**config.mk**
```make
export PLATFORM = ihp-sg13g2
export DESIGN_NAME = crossbar_seq_ctrl
export DESIGN_NICKNAME = d
export VERILOG_FILES = /design/src/rtl/crossbar_seq_ctrl.sv
export SDC_FILE = /design/constraint.sdc
export NUM_CORES = 1
export LEC_CHECK = 0
export BUFFER_PORTS_ARGS = -buffer_cell sg13g2_buf_2
export CORE_MARGIN = 17
export CORE_UTILIZATION = 48
export DETAILED_ROUTE_END_ITERATION = 8
export PLACE_DENSITY_LB_ADDON = 0.08
export SLEW_MARGIN = 15
export SYNTH_ARGS = -nofsm -noshare
export SYNTH_HDL_FRONTEND = slang
export SYNTH_SLANG_ARGS = --single-unit
```
**constraint.sdc**
```tcl
create_clock -name wb_clk_i -period 1.4 [get_ports wb_clk_i]
set_input_delay 0 -clock wb_clk_i [delete_from_list [all_inputs] [get_ports wb_clk_i]]
set_output_delay 0 -clock wb_clk_i [all_outputs]
set_load 0.01 [all_outputs]
```
**src/rtl/crossbar_seq_ctrl.sv**
```systemverilog
// crossbar_seq_ctrl
// Sequences SET / RESET / READ pulses onto one cell of a resistive crossbar.
// The block is configured through a Wishbone classic slave that occupies a
// 16-byte window at BASE_ADR.
// Optional feature: define CBAR_WRITE_VERIFY_EN to compile in the write-verify
// loop. That loop reads back after each SET/RESET and retries up to 3 times.
//
// Ports:
//   wb_clk_i, wb_rst_n_i     clock, asynchronous active-low reset
//   wbs_cyc_i/stb_i/we_i     Wishbone classic controls
//   wbs_sel_i/adr_i/dat_i    byte lanes, address, write data
//   wbs_ack_o, wbs_dat_o     acknowledge (one cycle after request), read data
//   sense_i                  sense comparator, asynchronous to wb_clk_i
//   row_sel_o, col_sel_o     one-hot word-line / bit-line selects
//   set_en_o/rst_en_o/rd_en_o  drive enables, only ever high in PULSE
//   irq_o                    done & irq enable
//
// Registers (adr[3:2]):
//   0 CTRL   (W)     [1:0] op, [8:4] row, [16:12] col, [31:24] pulse width
//   1 STATUS (R/W1C) [0] busy, [1] done, [2] err, [3] verify_fail
//   2 RESULT (R)     [0] last sensed bit, [15:8] retries used
//   3 IRQEN  (R/W)   [0] irq enable
//
// state   | meaning
// IDLE    | no operation, selects and enables low
// SETUP   | selects driven, enables low, one cycle
// PULSE   | enable for current op high for the timer length
// SAMPLE  | two cycles, synchronised sense stored in the last one
// RECOVER | two cycles all low, then done
module crossbar_seq_ctrl #(
    parameter int unsigned ROWS     = 8,
    parameter int unsigned COLS     = 8,
    parameter int unsigned PW_BITS  = 8,
    parameter logic [31:0] BASE_ADR = 32'h3000_0000
) (
    input  logic            wb_clk_i,
    input  logic            wb_rst_n_i,
    input  logic            wbs_cyc_i,
    input  logic            wbs_stb_i,
    input  logic            wbs_we_i,
    input  logic [3:0]      wbs_sel_i,
    input  logic [31:0]     wbs_adr_i,
    input  logic [31:0]     wbs_dat_i,
    output logic            wbs_ack_o,
    output logic [31:0]     wbs_dat_o,
    input  logic            sense_i,
    output logic [ROWS-1:0] row_sel_o,
    output logic [COLS-1:0] col_sel_o,
    output logic            set_en_o,
    output logic            rst_en_o,
    output logic            rd_en_o,
    output logic            irq_o
);
    localparam logic [1:0] OP_READ  = 2'd0;
    localparam logic [1:0] OP_SET   = 2'd1;
    localparam logic [1:0] OP_RESET = 2'd2;
    localparam logic [1:0] OP_RSVD  = 2'd3;

    typedef enum logic [2:0] {S_IDLE, S_SETUP, S_PULSE, S_SAMPLE, S_RECOVER} state_t;
    state_t state, state_nxt;

    logic               ack_q;
    logic [31:0]        dat_q, rdata;
    logic [1:0]         op_q;
    logic [4:0]         row_q, col_q;
    logic [7:0]         width_q;
    logic               done_q, err_q, vfail_q, irqen_q, result_q;
    logic               sync1_q, sync2_q;
    logic [PW_BITS-1:0] cnt_q, cnt_val;
    logic               cnt_load, sample_store, op_done, set_vfail;
    logic               acc, wr, wr_ctrl, busy, fields_ok, start, bad_ctrl, w1c;
    logic               pulse, sel_on;
    logic [1:0]         reg_idx;
    logic [31:0]        ctrl_old, ctrl_new;
    logic               verify_q;
    logic [7:0]         retry_q;
    logic               unused_bits;

    // Request is taken only when no ack is pending, so a master that holds
    // stb through the ack cycle still sees exactly one ack per access.
    assign acc     = wbs_cyc_i & wbs_stb_i & ~ack_q & (wbs_adr_i[31:4] == BASE_ADR[31:4]);
    assign wr      = acc & wbs_we_i;
    assign reg_idx = wbs_adr_i[3:2];
    assign busy    = (state != S_IDLE);
    assign wr_ctrl = wr & (reg_idx == 2'd0);
    assign w1c     = wr & (reg_idx == 2'd1) & wbs_sel_i[0];

    // Byte lanes not written keep the previously latched CTRL fields.
    assign ctrl_old = {width_q, 7'd0, col_q, 3'd0, row_q, 2'd0, op_q};
    always_comb begin
        ctrl_new = ctrl_old;
        for (int i = 0; i < 4; i++) begin
            if (wbs_sel_i[i]) ctrl_new[8*i +: 8] = wbs_dat_i[8*i +: 8];
        end
    end

    assign fields_ok = (ctrl_new[1:0] != OP_RSVD) && (32'(ctrl_new[8:4]) < ROWS) &&
                       (32'(ctrl_new[16:12]) < COLS) && (ctrl_new[31:24] != 8'd0);
    assign start     = wr_ctrl & ~busy & fields_ok;
    assign bad_ctrl  = wr_ctrl & (busy | ~fields_ok);

    always_comb begin
        rdata = 32'd0;
        case (reg_idx)
            2'd1:    rdata = {28'd0, vfail_q, err_q, done_q, busy};
            2'd2:    rdata = {16'd0, retry_q, 7'd0, result_q};
            2'd3:    rdata = {31'd0, irqen_q};
            default: rdata = 32'd0;
        endcase
    end

`ifdef CBAR_WRITE_VERIFY_EN
    logic verify_begin, retry_inc;
`endif

    always_comb begin
        state_nxt    = state;
        cnt_load     = 1'b0;
        cnt_val      = '0;
        sample_store = 1'b0;
        op_done      = 1'b0;
        set_vfail    = 1'b0;
`ifdef CBAR_WRITE_VERIFY_EN
        verify_begin = 1'b0;
        retry_inc    = 1'b0;
`endif
        case (state)
            S_IDLE: if (start) state_nxt = S_SETUP;
            S_SETUP: begin
                // A verify read-back uses a fixed one-cycle pulse.
                state_nxt = S_PULSE;
                cnt_load  = 1'b1;
                cnt_val   = verify_q ? '0 : PW_BITS'(width_q - 8'd1);
            end
            S_PULSE: if (cnt_q == '0) begin
                if ((op_q == OP_READ) || verify_q) begin
                    state_nxt = S_SAMPLE;
                    cnt_load  = 1'b1;
                    cnt_val   = PW_BITS'(1);
                end else begin
`ifdef CBAR_WRITE_VERIFY_EN
                    state_nxt    = S_SETUP;
                    verify_begin = 1'b1;
`else
                    state_nxt = S_RECOVER;
                    cnt_load  = 1'b1;
                    cnt_val   = PW_BITS'(1);
`endif
                end
            end
            S_SAMPLE: if (cnt_q == '0) begin
                sample_store = 1'b1;
                state_nxt    = S_RECOVER;
                cnt_load     = 1'b1;
                cnt_val      = PW_BITS'(1);
`ifdef CBAR_WRITE_VERIFY_EN
                if (verify_q && (sync2_q != (op_q == OP_SET))) begin
                    if (retry_q == 8'd3) begin
                        set_vfail = 1'b1;
                    end else begin
                        state_nxt = S_SETUP;
                        cnt_load  = 1'b0;
                        retry_inc = 1'b1;
                    end
                end
`endif
            end
            S_RECOVER: if (cnt_q == '0) begin
                state_nxt = S_IDLE;
                op_done   = 1'b1;
            end
            default: state_nxt = S_IDLE;
        endcase
    end

    always_ff @(posedge wb_clk_i or negedge wb_rst_n_i) begin
        if (!wb_rst_n_i) begin
            state    <= S_IDLE;
            ack_q    <= 1'b0;
            dat_q    <= 32'd0;
            op_q     <= 2'd0;
            row_q    <= 5'd0;
            col_q    <= 5'd0;
            width_q  <= 8'd0;
            done_q   <= 1'b0;
            err_q    <= 1'b0;
            vfail_q  <= 1'b0;
            irqen_q  <= 1'b0;
            result_q <= 1'b0;
            sync1_q  <= 1'b0;
            sync2_q  <= 1'b0;
            cnt_q    <= '0;
        end else begin
            state   <= state_nxt;
            ack_q   <= acc;
            dat_q   <= (acc & ~wbs_we_i) ? rdata : 32'd0;
            sync1_q <= sense_i;
            sync2_q <= sync1_q;
            if (cnt_load)           cnt_q <= cnt_val;
            else if (cnt_q != '0)   cnt_q <= cnt_q - PW_BITS'(1);
            if (start) begin
                op_q    <= ctrl_new[1:0];
                row_q   <= ctrl_new[8:4];
                col_q   <= ctrl_new[16:12];
                width_q <= ctrl_new[31:24];
            end
            if (wr && (reg_idx == 2'd3) && wbs_sel_i[0]) irqen_q <= wbs_dat_i[0];
            // A completion in the same cycle as a W1C clear wins.
            if (op_done)                               done_q <= 1'b1;
            else if (start || (w1c && wbs_dat_i[1]))   done_q <= 1'b0;
            if (bad_ctrl)                  err_q <= 1'b1;
            else if (w1c && wbs_dat_i[2])  err_q <= 1'b0;
            if (set_vfail)                 vfail_q <= 1'b1;
            else if (w1c && wbs_dat_i[3])  vfail_q <= 1'b0;
            if (sample_store) result_q <= sync2_q;
        end
    end

`ifdef CBAR_WRITE_VERIFY_EN
    always_ff @(posedge wb_clk_i or negedge wb_rst_n_i) begin
        if (!wb_rst_n_i) begin
            verify_q <= 1'b0;
            retry_q  <= 8'd0;
        end else begin
            if (start)              verify_q <= 1'b0;
            else if (verify_begin)  verify_q <= 1'b1;
            else if (retry_inc)     verify_q <= 1'b0;
            if (start)              retry_q <= 8'd0;
            else if (retry_inc)     retry_q <= retry_q + 8'd1;
        end
    end
`else
    assign verify_q = 1'b0;
    assign retry_q  = 8'd0;
`endif

    // Outputs decode straight from state so reset removes drive immediately.
    assign pulse     = (state == S_PULSE);
    assign sel_on    = (state == S_SETUP) || pulse || (state == S_SAMPLE);
    assign row_sel_o = sel_on ? (ROWS'(1) << row_q) : '0;
    assign col_sel_o = sel_on ? (COLS'(1) << col_q) : '0;
    assign rd_en_o   = pulse & ((op_q == OP_READ) | verify_q);
    assign set_en_o  = pulse & (op_q == OP_SET) & ~verify_q;
    assign rst_en_o  = pulse & (op_q == OP_RESET) & ~verify_q;
    assign irq_o     = done_q & irqen_q;
    assign wbs_ack_o = ack_q;
    assign wbs_dat_o = dat_q;

    assign unused_bits = ^{ctrl_new[23:17], ctrl_new[11:9], ctrl_new[3:2], wbs_adr_i[1:0]};
endmodule

```
==> summary.txt, run 1 <==
Die
  • Die ar.: roughly 17000 um2
  • Core ar.: around 8600 um2
  • Initial Util: about 50%
  • TAP cells: 0
  • Die span in y: approximately 130 um
  • IO Pins: approximately 130
  • Die width: around 130 um
  • Number of core rows: 24

Worst setup path
  • Reg2reg start: state[1]$_DFFE_PN0P_
  • CP Max Fanout: 8
  • Data arrival, critical path: roughly 1.4 ns
  • Worst Path Required: ~1.5 ns
  • CP Launch Type: flip-flop
  • Worst Setup SP: state[1]$_DFFE_PN0P_
  • Critical Path Sink Type: flip-flop
  • Setup CP Type: flip-flop to flip-flop

Yosys
  • Top_reg_cell synth: dfrbpq_1
  • Post-synthesis sequential area ratio: approximately 46%
  • Yosys reg bits: roughly 40
  • Synth Warn #: 1
  • Cells after synthesis: about 260
  • Cell area after synthesis: about 4300 um2
  • Avg Inst Size Synth: roughly 17 um2
  • Synth cell types: 32

Timing
  • Worst clock skew: around 0.0072 ns
  • Final period utilization: approximately 92%
  • Final Setup Violations: 0
  • Slew Viols, Final: 0
  • Max-fanout violation count: 0
  • F_max: 772 MHz
  • Transition time of the tightest slew-check pin: 0.307 ns
  • TNS Setup: 0 ns
  • Final hold slack: around 0.029 ns
  • Final setup margin: approximately 0.11 ns
  • Slew HR: ~88%
  • Fin. Hold Viols: 0
  • Fin crit period: approximately 1.3 ns
  • Unrepaired setup endpoints after global routing: no

Place
  • DP Area: 5200 um2
  • Port Buffers: 84
  • Gpl congestion: approximately 0.58
  • Hpwl dp: about 7600 um
  • Placement Setup Slack: about 0.090 ns

Job
  • Maxcap violations: 0

GRT
  • Vias in the first global route: about 2300
  • First-pass GRT wire length: 14500 um
  • Initial antenna violation count: 0
  • GRT Residual Overflow: 0
  • Total track usage: 7.95%
  • Largest net degree at the start of global routing: 9

Final layout
  • Area Growth Syn to Fin: 31.3%
  • Finished Cell Area: 5690 um2
  • # diodes: 0
  • Finished Core Util: between 60% and 70%
  • Nets: approximately 460
  • Share of cells above drive strength 1: 26.9%

Detailed routing
  • Via density per instance: 5.49
  • Antenna-violating nets left: 0
  • Drt wl/cell: 24.0 um
  • WL final: approximately 9500 um
  • Remaining routing DRC violations: 0
  • DR vias: 2165
  • First-iteration detailed-routing DRC count: ~130
  • Detailed Routing Iterations Pass 1: 4

CTS
  • Worst-skew pair later-pin latency: between 0.2 and 0.25 ns
  • Deepest clock path buffer count: 2
  • H-tree depth: 3
  • Cts bufs inserted: 9
  • Clock Tree Root: buf_4
  • Clock transition at path regs: around 0.04 ns
  • Sink Count: around 40
  • TritonCTS clock tree: done

Outcome
  • Status: completed

Power and ir drop
  • VDD IR max: 2.90 mV
  • Leak pwr: between 200 and 250 nW
  • Power Density: slightly below 400 nW/um2

Hold path
  • HP Class: input pin to flip-flop
  • Hold_sp: wbs_adr_i[2]
-- worst max-delay path: stages (launching register included) --
cell and delay [ns]:
dfrbpq_1 0.18, or3_1 0.21, nor4_2 0.17, and4_1 0.20, nand4_1 0.13, buf_4 0.14, mux2_1 0.14
-- worst paths after layout --
path                                     endpoint  slack, ns  cells after the start
max in group asynchronous    col_q[0]$_DFFE_PN0P_       0.55                      4
hold / removal             wbs_dat_o[0]$_DFF_PN0_       0.03                      3
setup / recovery           width_q[4]$_DFFE_PN0P_       0.11                      6
hold reg to reg                 sync2_q$_DFF_PN0_       0.19                      0
min in group asynchronous  width_q[0]$_DFFE_PN0P_       0.35                      2
setup reg to reg           width_q[4]$_DFFE_PN0P_       0.11                      6
-- per-layer routing --
metal	GRT usage, %	part of all wire, %	routed length [um]
Metal5	0	0	0
Metal2	18.9	52	4910
Metal4	0.402	2.6	243
Metal3	13.2	46	4320
-- final cells by class --
type,instances,area (um2)
clock buffers,9,131
multi-input cells,176,2030
flip-flops and latches,41,2010
clock inverters,7,38.1
tie cells,29,210
inverters,8,43.5
repair buffers,124,1230
fillers,427,2880
-- cell usage in the layout, fill, tap and decap left out, types with 4 or more instances in the layout --
cell type | synthesis | layout
buf_2 | 0 | 85
buf_4 | 2 | 10
nand2_1 | 8 | 8
nor3_1 | 17 | 17
tielo | 1 | 29
and2_1 | 11 | 11
o21ai_1 | 9 | 9
nor2_1 | 20 | 19
nand3_1 | 5 | 5
dfrbpq_1 | 41 | 41
dlygate4sd3_1 | 0 | 19
nor2b_1 | 8 | 8
nor4_1 | 13 | 13
nor4_2 | 5 | 5
mux2_1 | 25 | 25
nand4_1 | 4 | 4
nand2b_1 | 9 | 9
buf_1 | 31 | 19
xnor2_1 | 5 | 5
and3_1 | 4 | 4
a22oi_1 | 8 | 8
inv_1 | 8 | 15
xor2_1 | 4 | 4
-- sequential cells by signal, indices dropped and copies added (netlist names), 2 cells and up --
| signal | count |
|---|---|
| row_q | 5 |
| op_q | 2 |
| cnt_q | 8 |
| wbs_dat_o | 3 |
| width_q | 8 |
| state | 3 |
| col_q | 5 |
-- metrics by stage --
stage	total power [W]	instances
after floorplan	0.00162	287
after global placement	0.00169	359
after detailed placement	0.00169	359
after CTS	0.00224	394
after global routing	0.00231	394
final	0.00223	394
-- where the power goes --
part           internal [W]  switching, W  total [W]
clock              0.000251      0.000267   0.000518
combinational     0.0000876     0.0000746   0.000162
sequential          0.00155   0.000000502    0.00155
-- cell usage after synthesis, types with 2 or more instances --
| cell type | n | area share [%] |
|---|---|---|
| or4_1 | 2 | 0.67 |
| dfrbpq_1 | 41 | 46 |
| nand4_1 | 4 | 1.0 |
| nor4_1 | 13 | 3.3 |
| nor3_1 | 17 | 3.6 |
| xor2_1 | 4 | 1.3 |
| or2_1 | 3 | 0.63 |
| nand2_1 | 8 | 1.3 |
| a22oi_1 | 8 | 2.0 |
| and3_1 | 4 | 1.2 |
| nand3_1 | 5 | 1.0 |
| nor4_2 | 5 | 2.5 |
| or3_1 | 2 | 0.59 |
| xnor2_1 | 5 | 1.7 |
| buf_4 | 2 | 0.67 |
| buf_1 | 31 | 5.2 |
| nor2_1 | 20 | 3.3 |
| mux2_1 | 25 | 10 |
| a21oi_1 | 3 | 0.63 |
| nor3_2 | 2 | 0.75 |
| inv_1 | 8 | 1.0 |
| and2_1 | 11 | 2.3 |
| and4_1 | 3 | 1.0 |
| nor2b_1 | 8 | 1.7 |
| a221oi_1 | 2 | 0.67 |
| nand2b_1 | 9 | 1.9 |
| o21ai_1 | 9 | 1.9 |
-- cell families after synthesis --
group / Yosys count / share of synthesized area (%)
compound gates: 23 / 5.47
xor+xnor: 9 / 3.01
buf+inv: 41 / 6.86
flops: 41 / 46.3
mux: 25 / 10.5
other cells: 1 / 0.167
simple gates: 119 / 27.7
-- timing repair --
action	in CTS	in global routing
gates resized for setup	0	4
hold buffers	19	0
setup buffers	0	0
endpoints found under the setup margin	0	15
endpoints found under the hold margin	21	0
(Power assumes the default switching activity.)
==> inputs of run 2 (changes only) <==
- BUFFER_PORTS_ARGS: -buffer_cell sg13g2_buf_2 -> unset
- CORE_UTILIZATION: 48 -> 60
- DONT_BUFFER_PORTS: unset -> 1
==> run 2 against run 1 <==
Against the previous run: global-route usage rose by 0.57 points; fmax rose by 0.19%; non-clock buffer count fell by 78; clock-buffer cell count did not move; largest cell class unchanged.
==> summary.txt, run 2 (synthesized netlist as in run 1, its figures left out) <==
Power and ir drop
  • Switch Pwr: 0.000333 W (-2.6%)
  • Clock power frac: 24.2% (+1.0 points)
  • Leak pwr: 134 nW (-38%)
  • Cell Int Power: 0.00185 W (-1.8%)
  • VDD IR max: 3.33 mV (+15%)
  • PnR Total Power: 0.00219 W (-1.9%)
  • Power Density: 432 nW/um2 (+10%)
  • Reg power frac: 70.8% (+1.3 points)
  • Combinational share of power: 5.0% (-2.3 points)
  • Switch share: 15.2% (-0.11 points)

Timing
  • Final period utilization: 92.3% (-0.18 points)
  • Fin crit period: 1.29 ns (-0.00248 ns)
  • Worst clock skew: 0.00319 ns (-0.00398 ns)
  • Slew Viols, Final: 0 (unchanged)
  • Transition time of the tightest slew-check pin: 0.316 ns (+0.00853 ns)
  • Max-fanout violation count: 0 (unchanged)
  • Final setup margin: 0.108 ns (+0.00248 ns)
  • Slew HR: 87.4% (-0.34 points)
  • TNS Setup: 0 ns (unchanged)
  • F_max: 774 MHz (+0.19%)
  • Final Setup Violations: 0 (unchanged)
  • Fin. Hold Viols: 0 (unchanged)

Die
  • Core ar.: 6710 um2 (-22%)
  • Initial Util: 64.7% (+14 points)
  • Number of core rows: 21 (-13%)
  • Die ar.: 14200 um2 (-15%)
  • TAP cells: 0 (unchanged)
  • IO Pins: 127 (unchanged)
  • Die width: 119 um (-7.8%)
  • Die span in y: 119 um (-7.8%)

CTS
  • Cts bufs inserted: 9 (unchanged)
  • Clock transition at path regs: 0.04 ns (about the same)
  • Worst-skew pair later-pin latency: 0.23 ns (about the same)
  • Sink Count: 41 (unchanged)
  • TritonCTS clock tree: done
  • Deepest clock path buffer count: 2 (unchanged)
  • Clock Tree Root: buf_4
  • H-tree depth: 3 (unchanged)

Hold path
  • HP Class: input pin to flip-flop

Final layout
  • Share of cells above drive strength 1: 8.23% (-19 points)
  • Most common cell after layout, fill and taps aside: dfrbpq_1
  • Finished Core Util: 75.5% (+9.1 points)
  • Most frequent cells in the layout: dfrbpq_1, tielo, mux2_1, dlygate4sd3_1
  • # diodes: 0 (unchanged)
  • Nets: 385 (-17%)
  • Top flop regs: cnt_q: 8 flops, width_q: 8 flops
  • Area Growth Syn to Fin: 16.7%
  • Non-filler cells, final: 316 (-20%)

Worst setup path
  • Critical Path Sink Type: output port
  • CP Launch Type: flip-flop
  • Largest stage delay on the critical path: 0.22 ns (about the same)
  • Setup CP Type: flip-flop to output port
  • CP Cell Sequence: buf_1 > nor2_1 > or2_1 > nor2_2 > nand2_1 > nor3_1
  • CP Max Fanout: 8 (unchanged)
  • Worst Path Required: 1.40 ns (-0.10 ns)
  • Data arrival, critical path: 1.29 ns (-0.11 ns)
  • Highest-delay cell along the critical path: nor3_1

Outcome
  • Status: completed

GRT
  • Initial antenna violation count: 0 (unchanged)
  • First-pass GRT wire length: 13400 um (-7.8%)
  • Total track usage: 8.51% (+0.57 points)
  • Largest net degree at the start of global routing: 42 (+33)
  • GRT Residual Overflow: 0 (unchanged)
  • Vias in the first global route: 1993 (-14%)

Detailed routing
  • Metal3 WL: 4220 um (-2.2%)
  • Remaining routing DRC violations: 0 (unchanged)
  • WL Metal4: 121 um (-50%)
  • Detailed Routing Iterations Pass 1: 4 (unchanged)
  • DR vias: 1937 (-11%)
  • Drt wl/cell: 28.1 um (+17%)
  • First-iteration detailed-routing DRC count: 124 (-6.8%)
  • WL final: 8880 um (-6.3%)
  • Antenna-violating nets left: 0 (unchanged)
  • Via density per instance: 6.13 (+12%)
  • Wl on Metal2: 4530 um (-7.8%)

Place
  • Hpwl dp: 6610 um (-13%)
  • Placement Setup Slack: 0.0719 ns (-0.0183 ns)
  • Cells after DPL: 267 (-26%)
  • Gpl congestion: 0.642 (+11%)
  • Port Buffers: 0 (-100%)

Job
  • Maxcap violations: 0 (unchanged)
[run 2: changes by cell type in the layout (fill, tap and decap cells not counted), sizes merged]
| cell | change |
|---|---|
| dlygate4sd3 | +6 |
| buf | -84 |
[run 2: final cells by class]
class                           count  area (um2)
Clock buffer                        9         131
Multi-Input combinational cell    176        2060
Clock inverter                      7        38.1
Timing Repair Buffer               46         570
Inverter                            8        43.5
Tie cell                           29         210
Sequential cell                    41        2010
Fill cell                         295        1650
[run 2: timing repair]
action,4_1_cts,5_1_grt
setup buffers,0,2
resized for setup,0,8
endpoints found under the hold margin,65,0
endpoints found under the setup margin,0,20
hold buffers,25,0
[run 2: worst max-delay path: cells and delay by family, from the launching register on]
kind / cells / cell delay, ns
and+or+nand+nor: 5 / 0.76
DFF: 1 / 0.19
buffers and inverters: 1 / 0.12
[run 2: power by group through the flow]
stage / clock network [W] / registers (W) / logic (W)
3_5_place_dp: 0 / 0.00157 / 0.0000405
6_report: 0.000529 / 0.00155 / 0.000109
4_1_cts: 0.000533 / 0.00155 / 0.0000992
5_1_grt: 0.000585 / 0.00155 / 0.000119
2_1_floorplan: 0 / 0.00157 / 0.0000531
3_3_place_gp: 0 / 0.00157 / 0.0000402
[run 2: layer usage]
metal / GRT usage (%) / vias to the layer above / share of wire (%)
Metal5: 0 / - / 0
Metal4: 0 / 0 / 1.4
Metal3: 14.1 / 27 / 48
Metal2: 20.7 / 903 / 51
Metal1: - / 1007 / -
[run 2: worst paths after layout]
check	from	end	slack [ns]	cells past startpoint
min in group asynchronous	wb_rst_n_i	wbs_ack_o$_DFF_PN0_	0.46	2
worst max register to register	col_q[4]$_DFFE_PN0P_	width_q[1]$_DFFE_PN0P_	0.12	6
max in group asynchronous	wb_rst_n_i	op_q[1]$_DFFE_PN0P_	0.62	3
worst min-delay path	wbs_adr_i[3]	state[0]$_DFFE_PN0P_	0.01	3
worst max-delay path	state[1]$_DFFE_PN0P_	row_sel_o[3]	0.11	6
worst min register to register	sync1_q$_DFF_PN0_	sync2_q$_DFF_PN0_	0.20	0
[run 2: metrics by stage]
step                hold slack (ns)  cell area, um2
global placement             0.0324            4380
CTS                         0.00423            4960
floorplan                    0.0322            4540
detailed placement           0.0324            4380
global route                0.00994            5060
finish                       0.0109            5060
==> inputs of run 3 (changes only) <==
- RECOVER_POWER: unset -> 100
==> run 3 against run 2 <==
Against the previous run: global-route usage is the same; fmax grew 0.24%; wire length grew 0.12%; non-clock buffer count is the same; critical path depth is the same.
==> summary.txt, run 3 (synthesized netlist as in run 1, its figures left out) <==
GRT
  • Metal4 Use GR: 0% (unchanged)
  • First-pass GRT wire length: 13400 um (unchanged)
  • Metal3 Track Usage GR: 14.1% (unchanged)
  • Most crowded layer after global routing: Metal2
  • Total track usage: 8.51% (unchanged)
  • GRT Residual Overflow: 0 (unchanged)
  • Largest net degree at the start of global routing: 42 (unchanged)
  • Initial antenna violation count: 0 (unchanged)
  • Metal2 usage: 20.7% (unchanged)
  • Vias in the first global route: 1993 (unchanged)

Worst setup path
  • CP Launch Type: flip-flop
  • Critical Path Sink Type: output port
  • Worst reg2reg setup slack: 0.12 ns (about the same)
  • Data arrival, critical path: 1.29 ns (about the same)
  • Reg2Reg Depth: 6 (unchanged)
  • CP Max Fanout: 8 (unchanged)
  • Worst Path Required: 1.40 ns (about the same)
  • Setup CP Type: flip-flop to output port

Timing
  • Transition time of the tightest slew-check pin: 0.316 ns (-0.000233 ns)
  • Slew HR: 87.4% (about the same)
  • Fin. Hold Viols: 0 (unchanged)
  • Fin crit period: 1.29 ns (-0.00310 ns)
  • Final period utilization: 92.1% (-0.22 points)
  • F_max: 776 MHz (+0.24%)
  • Max-fanout violation count: 0 (unchanged)
  • Final Setup Violations: 0 (unchanged)
  • Worst clock skew: 0.00401 ns (+0.000817 ns)
  • Slew Viols, Final: 0 (unchanged)

CTS
  • Cts bufs inserted: 9 (unchanged)
  • Clock transition at path regs: 0.04 ns (about the same)
  • Clock Tree Root: buf_4
  • Sink Count: 41 (unchanged)
  • TritonCTS clock tree: done
  • Worst-skew pair later-pin latency: 0.23 ns (about the same)
  • Deepest clock path buffer count: 2 (unchanged)
  • H-tree depth: 3 (unchanged)

Place
  • Cells after DPL: 267 (unchanged)
  • Port Buffers: 0 (unchanged)
  • Gpl congestion: 0.642 (unchanged)
  • Hpwl dp: 6610 um (unchanged)

Final layout
  • Nets: 385 (unchanged)
  • # diodes: 0 (unchanged)
  • Area Growth Syn to Fin: 16.5%
  • Most common cell after layout, fill and taps aside: dfrbpq_1
  • Share of cells above drive strength 1: 7.91% (-0.32 points)
  • Top flop regs: cnt_q: 8 flops, width_q: 8 flops
  • Most frequent cells in the layout: dfrbpq_1, tielo, mux2_1, dlygate4sd3_1
  • Non-filler cells, final: 316 (unchanged)

Die
  • Core ar.: 6710 um2 (unchanged)
  • Initial Util: 64.7% (unchanged)
  • Die ar.: 14200 um2 (unchanged)
  • Die width: 119 um (unchanged)
  • TAP cells: 0 (unchanged)
  • Number of core rows: 21 (unchanged)
  • IO Pins: 127 (unchanged)
  • Die span in y: 119 um (unchanged)

Detailed routing
  • Via density per instance: 6.14 (+0.21%)
  • WL final: 8890 um (+0.12%)
  • Antenna-violating nets left: 0 (unchanged)
  • Detailed Routing Iterations Pass 1: 4 (unchanged)
  • First-iteration detailed-routing DRC count: 125 (+0.81%)
  • Remaining routing DRC violations: 0 (unchanged)
  • Drt wl/cell: 28.1 um (+0.12%)
  • DR vias: 1941 (+0.21%)

Outcome
  • Status: completed

Power and ir drop
  • Leak pwr: 134 nW (+0.25%)
  • VDD IR max: 3.32 mV (-0.15%)
  • PnR Total Power: 0.00219 W (about the same)
  • Power Density: 433 nW/um2 (+0.19%)

Job
  • Maxcap violations: 0 (unchanged)

Hold path
  • HP Class: input pin to flip-flop
  • Hold path cells: 3 (unchanged)
run 3: cell types whose count changed in the layout (fill, tap and decap cells not counted):
cell	delta
nor3_1	+1
nor3_2	-1
run 3: what timing repair did:
| item | in CTS | in global routing |
|---|---|---|
| setup endpoints to repair | 0 | 20 |
| setup buffers | 0 | 2 |
| hold endpoints to repair | 65 | 0 |
| hold buffers | 25 | 0 |
| gates resized for setup | 0 | 8 |
run 3: report_power, final:
| group | internal (W) | switching, W | total (W) |
|---|---|---|---|
| Sequential | 0.00155 | 0.000000345 | 0.00155 |
| Combinational | 0.0000541 | 0.0000550 | 0.000109 |
| Clock | 0.000251 | 0.000278 | 0.000530 |
| Total | 0.00185 | 0.000334 | 0.00219 |
run 3: critical path, cell delays in order (launching register included):
cell and delay [ns]:
dfrbpq_1 0.19, buf_1 0.13, nor2_1 0.06, or2_1 0.20
nor2_2 0.14, nand2_1 0.12, nor3_1 0.22
run 3: stage by stage:
stage | hold WS (ns) | utilization, % | instance area [um2] | setup WS [ns] | setup TNS, ns
finish | 0.00686 | 75.4 | 5050 | 0.111 | 0
global route | 0.00994 | 75.4 | 5050 | -0.0117 | -0.0151
CTS | 0.00423 | 73.9 | 4960 | 0.0345 | 0
detailed placement | 0.0324 | 65.3 | 4380 | 0.0719 | 0
global placement | 0.0324 | 65.3 | 4380 | 0.0795 | 0
floorplan | 0.0322 | - | 4540 | 0.208 | 0
run 3: worst paths after layout:
check	startpoint	to
max in group asynchronous	wb_rst_n_i	op_q[1]$_DFFE_PN0P_
hold / removal	wbs_adr_i[3]	state[0]$_DFFE_PN0P_
setup reg to reg	col_q[4]$_DFFE_PN0P_	width_q[1]$_DFFE_PN0P_
hold reg to reg	sync1_q$_DFF_PN0_	sync2_q$_DFF_PN0_
setup / recovery	state[0]$_DFFE_PN0P_	row_sel_o[3]
min in group asynchronous	wb_rst_n_i	width_q[2]$_DFFE_PN0P_
run 3: per-layer routing:
metal   up-vias  wire [um]
Metal1     1006          -
Metal5        -         32
Metal4        2        126
Metal3       34       4180
Metal2      899       4540
run 3: layout make-up:
cell class | instances | area [um2]
tie cells | 29 | 210
fillers | 296 | 1650
repair buffers | 46 | 570
multi-input cells | 176 | 2050
clock buffers | 9 | 131
inverters | 8 | 43.5
clock inverters | 7 | 38.1
flip-flops and latches | 41 | 2010
